### src/rtl/loader_defs.sv
// Shared definitions for the UART program loader: FSM encodings, default sync
// byte and the framing field sizes of the load protocol.
package loader_defs;

    localparam logic [7:0] SYNC_BYTE_DEF = 8'hA5;
    localparam int         LEN_BYTES     = 2;
    localparam int         WORD_BYTES    = 4;
    localparam int         LEN_W         = LEN_BYTES * 8;

    typedef enum logic [2:0] {
        ST_IDLE,
        ST_LEN_HI,
        ST_LEN_LO,
        ST_DATA,
        ST_CKSUM,
        ST_DONE,
        ST_ERR
    } state_t;

    typedef enum logic [1:0] {
        RX_IDLE,
        RX_START,
        RX_DATA,
        RX_STOP
    } rx_state_t;

endpackage

### src/rtl/uart_rx_byte.sv
// 8N1 UART byte receiver: 2-FF synchronizer, falling-edge start detection with
// mid-bit glitch recheck, LSB-first data sampling and stop-bit framing check.
module uart_rx_byte
    import loader_defs::*;
#(
    parameter int CLKS_PER_BIT = 174
) (
    input  logic       clk,
    input  logic       rst,
    input  logic       rx,
    output logic       byte_valid,
    output logic [7:0] byte_data,
    output logic       frame_err
);

    localparam int               CNT_W   = $clog2(CLKS_PER_BIT);
    localparam logic [CNT_W-1:0] HALF_M1 = CNT_W'(CLKS_PER_BIT / 2 - 1);
    localparam logic [CNT_W-1:0] FULL_M1 = CNT_W'(CLKS_PER_BIT - 1);

    rx_state_t        rx_state, rx_state_nx;
    logic             rx_p0, rx_p1, rx_p2;
    logic [CNT_W-1:0] bit_tmr;
    logic [2:0]       bit_idx;
    logic [7:0]       shreg;
    logic             half_hit, full_hit, fall;

    // rx_p2 is the previous synchronized level, used only for edge detection
    always_ff @(posedge clk) begin
        if (rst) begin
            rx_p0 <= 1'b1;
            rx_p1 <= 1'b1;
            rx_p2 <= 1'b1;
        end else begin
            rx_p0 <= rx;
            rx_p1 <= rx_p0;
            rx_p2 <= rx_p1;
        end
    end

    assign fall     = rx_p2 && !rx_p1;
    assign half_hit = (bit_tmr == HALF_M1);
    assign full_hit = (bit_tmr == FULL_M1);

    always_ff @(posedge clk) begin
        if (rst) rx_state <= RX_IDLE;
        else     rx_state <= rx_state_nx;
    end

    always_comb begin
        rx_state_nx = rx_state;
        case (rx_state)
            RX_IDLE:  if (fall) rx_state_nx = RX_START;
            RX_START: if (half_hit) rx_state_nx = rx_p1 ? RX_IDLE : RX_DATA;
            RX_DATA:  if (full_hit && bit_idx == 3'd7) rx_state_nx = RX_STOP;
            RX_STOP:  if (full_hit) rx_state_nx = RX_IDLE;
            default:  rx_state_nx = RX_IDLE;
        endcase
    end

    always_comb begin
        byte_valid = 1'b0;
        frame_err  = 1'b0;
        if (rx_state == RX_STOP && full_hit) begin
            byte_valid = rx_p1;
            frame_err  = !rx_p1;
        end
    end

    always_ff @(posedge clk) begin
        if (rst) begin
            bit_tmr <= '0;
            bit_idx <= '0;
            shreg   <= '0;
        end else begin
            if (rx_state_nx != rx_state || full_hit || rx_state == RX_IDLE)
                bit_tmr <= '0;
            else
                bit_tmr <= bit_tmr + CNT_W'(1);
            if (rx_state == RX_START)
                bit_idx <= '0;
            else if (rx_state == RX_DATA && full_hit) begin
                bit_idx <= bit_idx + 3'd1;
                shreg   <= {rx_p1, shreg[7:1]};
            end
        end
    end

    assign byte_data = shreg;

endmodule

### src/rtl/uart_prog_loader.sv
// Serial program loader: frames SYNC, 16-bit word count and big-endian words
// into instruction-memory writes. Define UART_PROG_LOADER_CHECKSUM_EN for a trailing checksum byte.
module uart_prog_loader
    import loader_defs::*;
#(
    parameter int         CLKS_PER_BIT = 174,
    parameter int         ADDR_W       = 14,
    parameter int         TIMEOUT_CLKS = 2000000,
    parameter logic [7:0] SYNC_BYTE    = SYNC_BYTE_DEF
) (
    input  logic              clk,
    input  logic              rst,
    input  logic              uart_rx,
    output logic              imem_we,
    output logic [ADDR_W-1:0] imem_addr,
    output logic [31:0]       imem_wdata,
    output logic              cpu_rst_hold,
    output logic              load_busy,
    output logic              load_done,
    output logic              load_err
);

    localparam int          TMO_W     = $clog2(TIMEOUT_CLKS + 1);
    localparam logic [31:0] MAX_WORDS = 32'd1 << ADDR_W;
`ifdef UART_PROG_LOADER_CHECKSUM_EN
    localparam state_t ST_AFTER_DATA = ST_CKSUM;
`else
    localparam state_t ST_AFTER_DATA = ST_DONE;
`endif

    state_t             state, state_nx;
    logic               byte_valid, frame_err;
    logic [7:0]         byte_data;
    logic [7:0]         len_hi;
    logic [LEN_W-1:0]   len, len_n, word_cnt;
    logic [1:0]         byte_cnt;
    logic [23:0]        word_sr;
    logic [TMO_W-1:0]   tmo_cnt;
    logic               in_load, tmo_hit, too_long, last_byte, last_word, is_sync, load_fault;

    uart_rx_byte #(.CLKS_PER_BIT(CLKS_PER_BIT)) u_rx (
        .clk        (clk),
        .rst        (rst),
        .rx         (uart_rx),
        .byte_valid (byte_valid),
        .byte_data  (byte_data),
        .frame_err  (frame_err)
    );

    assign in_load    = (state == ST_LEN_HI) || (state == ST_LEN_LO) ||
                        (state == ST_DATA)   || (state == ST_CKSUM);
    assign tmo_hit    = (tmo_cnt == TMO_W'(TIMEOUT_CLKS));
    assign load_fault = frame_err || tmo_hit;
    assign len_n      = {len_hi, byte_data};
    assign too_long   = {{(32 - LEN_W){1'b0}}, len_n} > MAX_WORDS;
    assign last_byte  = (byte_cnt == 2'(WORD_BYTES - 1));
    assign last_word  = ((word_cnt + LEN_W'(1)) == len);
    assign is_sync    = (byte_data == SYNC_BYTE);

`ifdef UART_PROG_LOADER_CHECKSUM_EN
    logic [7:0] cksum;

    always_ff @(posedge clk) begin
        if (rst)
            cksum <= '0;
        else if (byte_valid && (state == ST_IDLE || state == ST_ERR) && is_sync)
            cksum <= '0;
        else if (byte_valid && state == ST_DATA)
            cksum <= cksum + byte_data;
    end
`endif

    always_ff @(posedge clk) begin
        if (rst) state <= ST_IDLE;
        else     state <= state_nx;
    end

    // A byte in the same cycle as a fault takes priority
    always_comb begin
        state_nx = state;
        case (state)
            ST_IDLE, ST_ERR:
                if (byte_valid && is_sync) state_nx = ST_LEN_HI;
            ST_LEN_HI:
                if (byte_valid)      state_nx = ST_LEN_LO;
                else if (load_fault) state_nx = ST_ERR;
            ST_LEN_LO:
                if (byte_valid) begin
                    if (len_n == '0)   state_nx = ST_AFTER_DATA;
                    else if (too_long) state_nx = ST_ERR;
                    else               state_nx = ST_DATA;
                end else if (load_fault) state_nx = ST_ERR;
            ST_DATA:
                if (byte_valid) begin
                    if (last_byte && last_word) state_nx = ST_AFTER_DATA;
                end else if (load_fault) state_nx = ST_ERR;
`ifdef UART_PROG_LOADER_CHECKSUM_EN
            ST_CKSUM:
                if (byte_valid)      state_nx = (byte_data == cksum) ? ST_DONE : ST_ERR;
                else if (load_fault) state_nx = ST_ERR;
`endif
            ST_DONE: state_nx = ST_IDLE;
            default: state_nx = ST_IDLE;
        endcase
    end

    always_comb begin
        cpu_rst_hold = 1'b0;
        load_busy    = 1'b0;
        load_done    = 1'b0;
        load_err     = 1'b0;
        case (state)
            ST_LEN_HI, ST_LEN_LO, ST_DATA, ST_CKSUM: begin
                cpu_rst_hold = 1'b1;
                load_busy    = 1'b1;
            end
            ST_DONE: load_done = 1'b1;
            ST_ERR: begin
                cpu_rst_hold = 1'b1;
                load_err     = 1'b1;
            end
            default: ;
        endcase
    end

    always_ff @(posedge clk) begin
        if (rst) begin
            len_hi     <= '0;
            len        <= '0;
            word_cnt   <= '0;
            byte_cnt   <= '0;
            word_sr    <= '0;
            tmo_cnt    <= '0;
            imem_we    <= 1'b0;
            imem_addr  <= '0;
            imem_wdata <= '0;
        end else begin
            imem_we <= 1'b0;
            if (!in_load || byte_valid) tmo_cnt <= '0;
            else                        tmo_cnt <= tmo_cnt + TMO_W'(1);
            if (byte_valid) begin
                case (state)
                    ST_LEN_HI: len_hi <= byte_data;
                    ST_LEN_LO: begin
                        len      <= len_n;
                        word_cnt <= '0;
                        byte_cnt <= '0;
                    end
                    ST_DATA: begin
                        word_sr  <= {word_sr[15:0], byte_data};
                        byte_cnt <= byte_cnt + 2'd1;
                        if (last_byte) begin
                            imem_we    <= 1'b1;
                            imem_addr  <= word_cnt[ADDR_W-1:0];
                            imem_wdata <= {word_sr, byte_data};
                            word_cnt   <= word_cnt + LEN_W'(1);
                        end
                    end
                    default: ;
                endcase
            end
        end
    end

endmodule

### config.mk
export PLATFORM = ihp-sg13g2
export DESIGN_NAME = uart_prog_loader
export DESIGN_NICKNAME = d
export VERILOG_FILES = /design/src/rtl/loader_defs.sv /design/src/rtl/uart_rx_byte.sv /design/src/rtl/uart_prog_loader.sv
export SDC_FILE = /design/constraint.sdc
export NUM_CORES = 1
export LEC_CHECK = 0
export BUFFER_PORTS_ARGS = -buffer_cell sg13g2_buf_2
export CAP_MARGIN = 10
export CORE_UTILIZATION = 60
export CTS_CLUSTER_DIAMETER = 40
export DETAILED_ROUTE_END_ITERATION = 7
export PLACE_DENSITY = 0.82
export SYNTH_ARGS = -nofsm -noshare
export SYNTH_HDL_FRONTEND = slang
export SYNTH_SLANG_ARGS = --single-unit
export TNS_END_PERCENT = 1
### constraint.sdc
create_clock -name clk -period 1.8 [get_ports clk]
set_clock_uncertainty 0.15 [all_clocks]
set_input_delay 0.45 -clock clk [delete_from_list [all_inputs] [get_ports clk]]
set_output_delay 0.45 -clock clk [all_outputs]
set_load 0.03 [all_outputs]
==> reports/metrics.yaml, run 1 <==
cts-root-buf: "buf_8"
fmax_mhz: 580
crit_family: "buffers and inverters"
slew_headroom_pct: 80.7
fin_crit_sh_pct: 95.8
first_global_vias: 6866
hold_viol: 0
totalWireLength_microns: 25400
pre_cts_slack_ns: 0.0788
path_cells: "buf_1 > nor2_1 > xnor2_1 > buf_2"
cp-end-kind: "output port"
syn_area_per_cell_sq_um: 16.2
status: "finished, violations left"
leakagePower_nw: 487
ys_seq_area_share_pct: 53.1
grt_pass1_wl_microns: 41400
slowest_delay_ns: 0.22
setup_ws_ns: 0.0760
gp_congestion: 0.471
critPathLaunchType: "flip-flop"
crit_buf_inv: 2
nFillCells: 1077
netlist_area_sq_um: 14900
via_count: 6760
drt_iter0_drc: 349
ant_nets: 0
via_per_inst: 5.58
area_delta_synth_final_pct: 22.7
worst_pin_slew_ns: 0.485
antenna_found_initial: 0
synth_cell_types: 37
clk_path_buf_depth: 3
drv_fanout: 1
min_path_type: "input port to flip-flop"
vdd_ir_drop_max_mv: 9.31
cts_buffers: 49
slowest_stage: "dfrbpq_1"
path_max_fanout: 6
firstDrtPassIters: 5
antennaDiodeCount: 0
clock-sinks: 161
seqCellArea_sq_um: 7890
multi_input_area_sq_um: 6130
grt_max_degree: 17
routedWlPerCell_microns: 21.0
synth_top_area_cell: "dfrbpq_1"
setup_tns_ns: 0
synthCells: 919
rsz0062_at_grt: "false"
tapCellCount: 0
p_total_mw: 8.73
htreeDepth: 5
dieWidth_microns: 192
violations: "max-fanout violations"
die_h_microns: 192
io_pins: 54
yosys_warnings: 1
dieArea_sq_um: 37000
drive_gt1_share_pct: 12.6
drc: 0
cts_hold_buf: 0
core_area_sq_um: 24300
cts_tree: "built"
nets: 1215
slew_viol_final: 0
std_cell_rows: 41
yosys-top-cells-area: "dfrbpq_1 53%, nand2_1 11%, a21oi_1 7.0%"
overflow: 0
clock_latency_ns: 0.38
initial_core_util_pct: 61.1
setup_viol: 0
grt_use_total_pct: 9.39
port_buffers: 53
synth_top_area_share_pct: 53.1
maxCapViolations: 0
synth_seq_cells: 161
min_period_ns: 1.72
required_ns: 1.20
clk_pin_slew_ns: 0.03
criticalPathCategory: "flip-flop to output port"
power_density_nw_per_um2: 478
hpwlAfterDp_microns: 18900
crit_arrival_ns: 1.12
==> final cells by class <==
class	instances	area share (%)
Tie cell	161	6.40
Inverter	23	0.686
Timing Repair Buffer	161	7.79
Clock inverter	1	0.0298
Multi-Input combinational cell	655	33.6
Sequential cell	161	43.2
Clock buffer	49	8.24
==> state kept, by name (all words and copies together) (netlist names) <==
signal / cells
imem_addr: 14
u_rx.rx_p0: 1
u_rx.bit_idx: 3
u_rx.rx_p1: 1
tmo_cnt: 21
imem_wdata: 32
word_cnt: 16
u_rx.rx_p2: 1
imem_we: 1
u_rx.rx_state: 2
byte_cnt: 2
word_sr: 24
len_hi: 8
len: 16
state: 3
u_rx.byte_data: 8
u_rx.bit_tmr: 8
==> cell usage in the layout (no fill, tap or decap), drive strengths merged, types with 2 or more instances in the layout <==
cell,instances
tiehi,161
nand2b,11
or3,2
nor4,19
nor3,16
buf,210
nor2b,8
nand4,15
and3,8
or2,12
a22oi,7
a21o,7
inv,24
mux2,17
and2,18
and4,7
xor2,19
nor2,65
xnor2,20
nand2,224
nand3b,2
a21oi,116
o21ai,35
dfrbpq,161
nand3,24
==> cell families (layout without fill, tap and decap cells) <==
group | Yosys count | count (layout) | synth area share, %
compound gates | 166 | 166 | 10.5
xor+xnor | 39 | 39 | 3.81
buf+inv | 102 | 234 | 5.76
flops | 161 | 161 | 53.1
mux | 18 | 18 | 2.33
other cells | 1 | 161 | 0.0488
simple gates | 432 | 432 | 24.5
==> final timing paths <==
check,start,end,slack [ns],cells past startpoint
max reg2reg,u_rx.byte_data[1],state[2],0.09,7
min reg2reg,u_rx.rx_p0,u_rx.rx_p1,0.13,1
min,uart_rx,u_rx.rx_p0,0.09,2
max,state[0],load_busy,0.08,4
==> power breakdown <==
part	switching (mW)	internal [mW]	total [mW]
clock	1.15	2.63	3.78
sequential	0.00218	4.85	4.85
combinational	0.0798	0.0150	0.0949
==> metrics by stage <==
step           util (%)  area, sq um  instances  hold slack [ns]
3_3_place_gp       68.5        16700       1159            0.124
3_5_place_dp       68.5        16700       1159            0.124
4_1_cts            74.7        18200       1209           0.0790
5_1_grt            75.0        18200       1211           0.0250
6_report           75.0        18200       1211           0.0881
2_1_floorplan         -        16000       1079            0.116
==> per-layer routing <==
metal	global-route usage [%]	up-vias	wire (microns)
Metal1	-	3605	-
Metal2	24.6	3003	14100
Metal3	13.9	146	10500
Metal4	0.205	6	813
Metal5	0	-	77
==> repair_timing <==
item                       CTS  global route
gates resized for setup      0            12
setup buffers                0             2
setup endpoints to repair    0            53
==> synth_stat cells, drive strengths merged <==
| cell | number |
|---|---|
| a21o | 7 |
| a21oi | 116 |
| a221oi | 1 |
| a22oi | 7 |
| and2 | 18 |
| and3 | 8 |
| and4 | 7 |
| buf | 79 |
| dfrbpq | 161 |
| inv | 23 |
| mux2 | 17 |
| mux4 | 1 |
| nand2 | 224 |
| nand2b | 11 |
| nand3 | 24 |
| nand3b | 2 |
| nand4 | 15 |
| nor2 | 65 |
| nor2b | 8 |
| nor3 | 16 |
| nor4 | 19 |
| o21ai | 35 |
| or2 | 12 |
| or3 | 2 |
| or4 | 1 |
| tiehi | 1 |
| xnor2 | 20 |
| xor2 | 19 |
Power figures use the tool's default switching activity.
==> run 2: changes to the inputs <==
- BUFFER_PORTS_ARGS: -buffer_cell sg13g2_buf_2 -> -buffer_cell sg13g2_buf_4
- CORE_UTILIZATION: 60 -> 40
- PLACE_DENSITY: 0.82 -> not set
==> run 2 against run 1 <==
Non-clock buffer count fell by 5. Design area rose by 1.1%. Register-to-register slack improved by 0.03 ns. First-iteration DRC count fell by 36%. Power rose by 0.28%. Combinational power fell by 6.0%. The flow still finishes with violations (max-fanout violations).
==> reports/metrics.yaml, run 2 (synthesized netlist as in run 1, its figures left out) <==
status: "finished, violations left"
violations: "max-fanout violations"
metal2_length_microns: 13800
drive_gt1_share_pct: 11.6
routedWlPerCell_microns: 21.2
setup_viol: 0
criticalPathCategory: "flip-flop to output port"
hp-start: "rst"
min_period_ns: 1.76
via_per_inst: 5.39
cts-root-buf: "buf_8"
htreeDepth: 5
tapCellCount: 0
totalWireLength_microns: 25600
cts_buffers: 49
dieWidth_microns: 228
cp-end-kind: "output port"
critPathLaunchType: "flip-flop"
worst_pin_slew_ns: 0.359
hold_end: "len[15]"
first_global_vias: 6867
antennaDiodeCount: 0
fmax_mhz: 567
leakagePower_nw: 1220
route.metal4.wl_microns: 249
r2r_slack_ns: 0.12
min_path_type: "input port to flip-flop"
r2r_cells: 8
cts_tree: "built"
grt_pass1_wl_microns: 41900
slowest_delay_ns: 0.22
cts_hold_buf: 0
fin_crit_sh_pct: 97.9
die_h_microns: 228
drc: 0
clk_pin_slew_ns: 0.03
grt_use_total_pct: 6.74
dieArea_sq_um: 51900
top_register: "imem_wdata"
layout_commonest_cell: "nand2_1"
std_cell_rows: 50
initial_core_util_pct: 40.9
vdd_ir_drop_max_mv: 25.5
clock_latency_ns: 0.37
hpwlAfterDp_microns: 19200
drt_iter0_drc: 225
slew_headroom_pct: 85.7
r2r_start: "word_cnt[0]"
port_buffers: 53
maxCapViolations: 0
reg2reg_to: "state[2]"
crit_arrival_ns: 1.16
io_pins: 54
hold_viol: 0
antenna_found_initial: 0
reg_top3: "imem_wdata (32), word_sr (24), tmo_cnt (21)"
setup_tns_ns: 0
path_cells: "buf_4 > nor2_1 > inv_1 > nor2_1 > nor2b_1 > buf_4"
wl_metal3_microns: 11500
rsz0062_at_grt: "true"
dpl_cell_area_sq_um: 16900
required_ns: 1.20
slowest_stage: "dfrbpq_1"
stdcell_area_sq_um: 18400
cp.depth: 6
drv_fanout: 1
hold_depth: 2
area_delta_synth_final_pct: 24.1
core_area_sq_um: 36400
clk_path_buf_depth: 3
slew_viol_final: 0
clock-sinks: 161
crit_family: "buffers and inverters"
nets: 1210
via_count: 6502
largest_reg_flops: 32
overflow: 0
ant_nets: 0
crit_buf_inv: 3
grt_max_degree: 17
firstDrtPassIters: 4
top_layer: "Metal4"
power_density_nw_per_um2: 474
gp_congestion: 0.465
path_max_fanout: 7
most-common-layout-cells: "224 x nand2_1, 161 x tiehi, 160 x dfrbpq_1, 115 x a21oi_1, 82 x buf_1"
[run 2: repair_timing]
item,4_1_cts,5_1_grt
setup buffers,0,2
resized for setup,1,9
setup endpoints to repair,2,104
pin swaps,0,11
[run 2: cell type report]
cell class / instances / area (sq um)
clock inverters: 1 / 5.44
flip-flops and latches: 161 / 7890
inverters: 23 / 125
multi-input cells: 655 / 6130
fillers: 2078 / 17900
clock buffers: 49 / 1500
tie cells: 161 / 1170
repair buffers: 156 / 1630
[run 2: worst max path at each step]
stage / startpoint / to / slack, ns
floorplan: word_cnt[6] / state[1] / 0.15
global placement: u_rx.bit_tmr[4] / imem_wdata[30] / 0.08
detailed placement: u_rx.bit_tmr[4] / imem_wdata[27] / 0.03
CTS: state[1] / load_busy / -0.006
global route: state[2] / cpu_rst_hold / -0.06
finish: state[2] / cpu_rst_hold / 0.04
[run 2: power breakdown]
part | internal, mW | total [mW] | switching (mW)
Combinational | 0.0145 | 0.0892 | 0.0746
Sequential | 4.84 | 4.85 | 0.00306
Clock | 2.63 | 3.81 | 1.18
[run 2: worst register-to-register path, stage by stage, from the launching register on]
cell      delay (ns)
dfrbpq_1        0.19
nand4_1         0.20
buf_2           0.19
buf_1           0.15
nor2_1          0.16
a22oi_1         0.10
nor4_2          0.21
nand4_1         0.15
nand2_1         0.05
[run 2: per-layer routing]
metal / up-vias / global-route usage [%]
Metal3: 60 / 10.9
Metal4: 0 / 0.0337
Metal2: 2837 / 16.5
Metal1: 3605 / -
Metal5: - / 0
[run 2: per-stage QoR]
step                setup slack [ns]  power, mW  cells  util [%]  hold WS [ns]
finish                        0.0378       8.75   1206      50.7         0.108
CTS                         -0.00585       8.80   1204      50.5        0.0873
global route                 -0.0631       8.98   1206      50.7        0.0641
floorplan                      0.148       4.95   1079         -         0.116
global placement              0.0818       4.97   1154      46.4         0.117
detailed placement            0.0253       4.97   1154      46.4         0.122
==> run 3: changes to the inputs <==
- SLEW_MARGIN: not set -> 20
- SYNTH_HIERARCHICAL: not set -> 1
==> run 3 against run 2 <==
Via count decreased by 0.31%. Sequential share of layout area decreased by 0.76 points. Routed wire length increased by 0.90%. Sequential cell count unchanged. Non-clock buffer count grew 25. Largest cell class unchanged. Global-route usage increased by 0.11 points. Clock power about the same. Clock-buffer cell count did not move. Sequential power is essentially flat. The flow finishes with violations (max-fanout violations, negative setup slack). Critical path depth is 8 higher. Die area is 1.8% lower.
==> reports/metrics.yaml, run 3 <==
antennaDiodeCount: 0
crit_buf_inv: 4
area_delta_synth_final_pct: 29.2
synth_seq_cells: 161
gp_congestion: 0.462
multi_input_area_sq_um: 6060
hpwlAfterDp_microns: 18800
maxCapViolations: 0
most-common-layout-cells: "175 x nand2_1, 161 x tiehi, 160 x dfrbpq_1, 89 x a21oi_1, 89 x buf_1"
clk_path_buf_depth: 3
initial_core_util_pct: 40.5
first_global_vias: 6744
tapCellCount: 0
stdcell_area_sq_um: 18800
synth_cell_types: 32
clock_latency_ns: 0.38
criticalPathCategory: "flip-flop to flip-flop"
vdd_ir_drop_max_mv: 18.1
drv_fanout: 1
critPathLaunchType: "flip-flop"
totalWireLength_microns: 25800
grt_pass1_wl_microns: 41900
required_ns: 1.90
worst_pin_slew_ns: 0.343
yosys-top-cells-area: "dfrbpq_1 54%, nand2_1 9.4%, a21oi_1 6.3%"
status: "finished, violations left"
via_per_inst: 5.40
core_area_sq_um: 35900
synthTopCellsByCount: "189 x nand2_1, 161 x dfrbpq_1, 101 x a21oi_1"
violations: "max-fanout violations, negative setup slack"
ys.flop_type: "dfrbpq_1"
cts-root-buf: "buf_8"
die_h_microns: 226
via_count: 6482
syn_area_per_cell_sq_um: 16.5
seqCellArea_sq_um: 7890
antenna_found_initial: 0
cts_buffers: 49
ys_seq_area_share_pct: 54.3
dpl_cell_area_sq_um: 16800
htreeDepth: 5
port_buffers: 53
nets: 1205
fin_crit_sh_pct: 103
path_max_fanout: 8
firstDrtPassIters: 4
netlist_area_sq_um: 14500
nFillCells: 2039
slowest_stage: "dfrbpq_1"
leakagePower_nw: 1180
slew_viol_final: 0
hold_viol: 0
crit_family: "simple AND/OR/NAND/NOR gates"
top_register: "imem_wdata"
setup_ws_ns: -0.0612
yosys_warnings: 4
clock-sinks: 161
power_density_nw_per_um2: 467
crit_arrival_ns: 1.96
slowest_delay_ns: 0.17
cp-end-kind: "flip-flop"
synth_top_area_share_pct: 54.3
slew_headroom_pct: 86.3
std_cell_rows: 50
layout_commonest_cell: "nand2_1"
synth_top_area_cell: "dfrbpq_1"
drc: 0
largest_reg_flops: 32
cts_tree: "built"
grt_max_degree: 17
routedWlPerCell_microns: 21.5
dieWidth_microns: 226
drive_gt1_share_pct: 16.0
dieArea_sq_um: 50900
fmax_mhz: 537
min_period_ns: 1.86
path_cells: "nand2b_2 > nor4_2 > and2_2 > nand2_2 > nor2_2 > buf_1 > nand2_2 > nand2b_2 > buf_2 > or2_1 > buf_8 > buf_2 > nand2_1 > a21oi_1"
synth_most_common_cell: "nand2_1"
reg_top3: "imem_wdata (32), word_sr (24), tmo_cnt (21)"
rsz0062_at_grt: "true"
min_path_type: "input port to flip-flop"
synthCells: 880
overflow: 0
setup_viol: 49
clk_pin_slew_ns: 0.03
whs_ns: 0.0981
drt_iter0_drc: 289
ant_nets: 0
io_pins: 54
grt_use_total_pct: 6.85
## run 3: changes by cell type in the layout (fill, tap and decap cells not counted), moves of 5 or more
cell and change:
or2_1 -7, buf_8 +5, o21ai_1 +11, a21oi_1 -26, and2_1 +7, nand2_2 +14, nand3_1 -6, buf_2 +7
buf_1 +7, nand2_1 -49, a21oi_2 +11, nor2_1 -8, nor2_2 +7
## run 3: path summary, 6_finish.rpt
check                   from        endpoint  slack [ns]  cells after the start
max          u_rx/bit_tmr[6]  imem_wdata[26]       -0.06                     14
max reg2reg  u_rx/bit_tmr[6]  imem_wdata[26]       -0.06                     14
min                  uart_rx      u_rx/rx_p0         0.1                      2
min reg2reg      byte_cnt[1]     byte_cnt[1]        0.14                      2
## run 3: area by class of cell
class	count	share of cell area (%)
timing repair buffer	181	10.7
sequential	161	42.0
clock buffer	49	8.01
clock inverter	1	0.0290
tie	161	6.22
inverter	26	0.792
multi-input combinational	622	32.3
## run 3: timing repair
item	CTS	global route
gates resized for setup	8	56
hold endpoints to repair	0	0
setup buffers	10	10
hold buffers	0	0
pin swaps	10	16
endpoints found under the setup margin	58	136
## run 3: cells by family (layout without fill, tap and decap cells)
group / after synthesis / in the layout / synth area share (%)
AO/OA/AOI/OAI: 163 / 163 / 10.6
buffers and inverters: 95 / 257 / 5.30
multiplexers: 21 / 21 / 2.62
flip-flops: 161 / 161 / 54.3
other: 2 / 161 / 0.0998
AND/OR/NAND/NOR: 395 / 395 / 22.9
XOR/XNOR: 43 / 43 / 4.29
## run 3: per-stage QoR
step,util [%],setup WS (ns),setup TNS (ns),instances,total power [mW]
global route,52.3,-0.232,-18.54,1201,9.01
global placement,46.9,-0.0769,-0.110,1131,4.97
finish,52.3,-0.0612,-1.95,1201,8.76
CTS,51.3,-0.0664,-0.139,1191,8.82
floorplan,-,-0.0701,-3.92,1039,4.95
detailed placement,46.9,-0.0823,-0.465,1131,4.97
## run 3: power by group
part	switching, mW	internal (mW)
logic	0.0755	0.0151
clock network	1.19	2.63
registers	0.00277	4.84
## run 3: layer usage
metal	wire [microns]	part of all wire [%]	track usage (%)
Metal3	10900	42	10.7
Metal5	9	0.035	0
Metal2	14300	55	17.3
Metal4	625	2.4	0.190
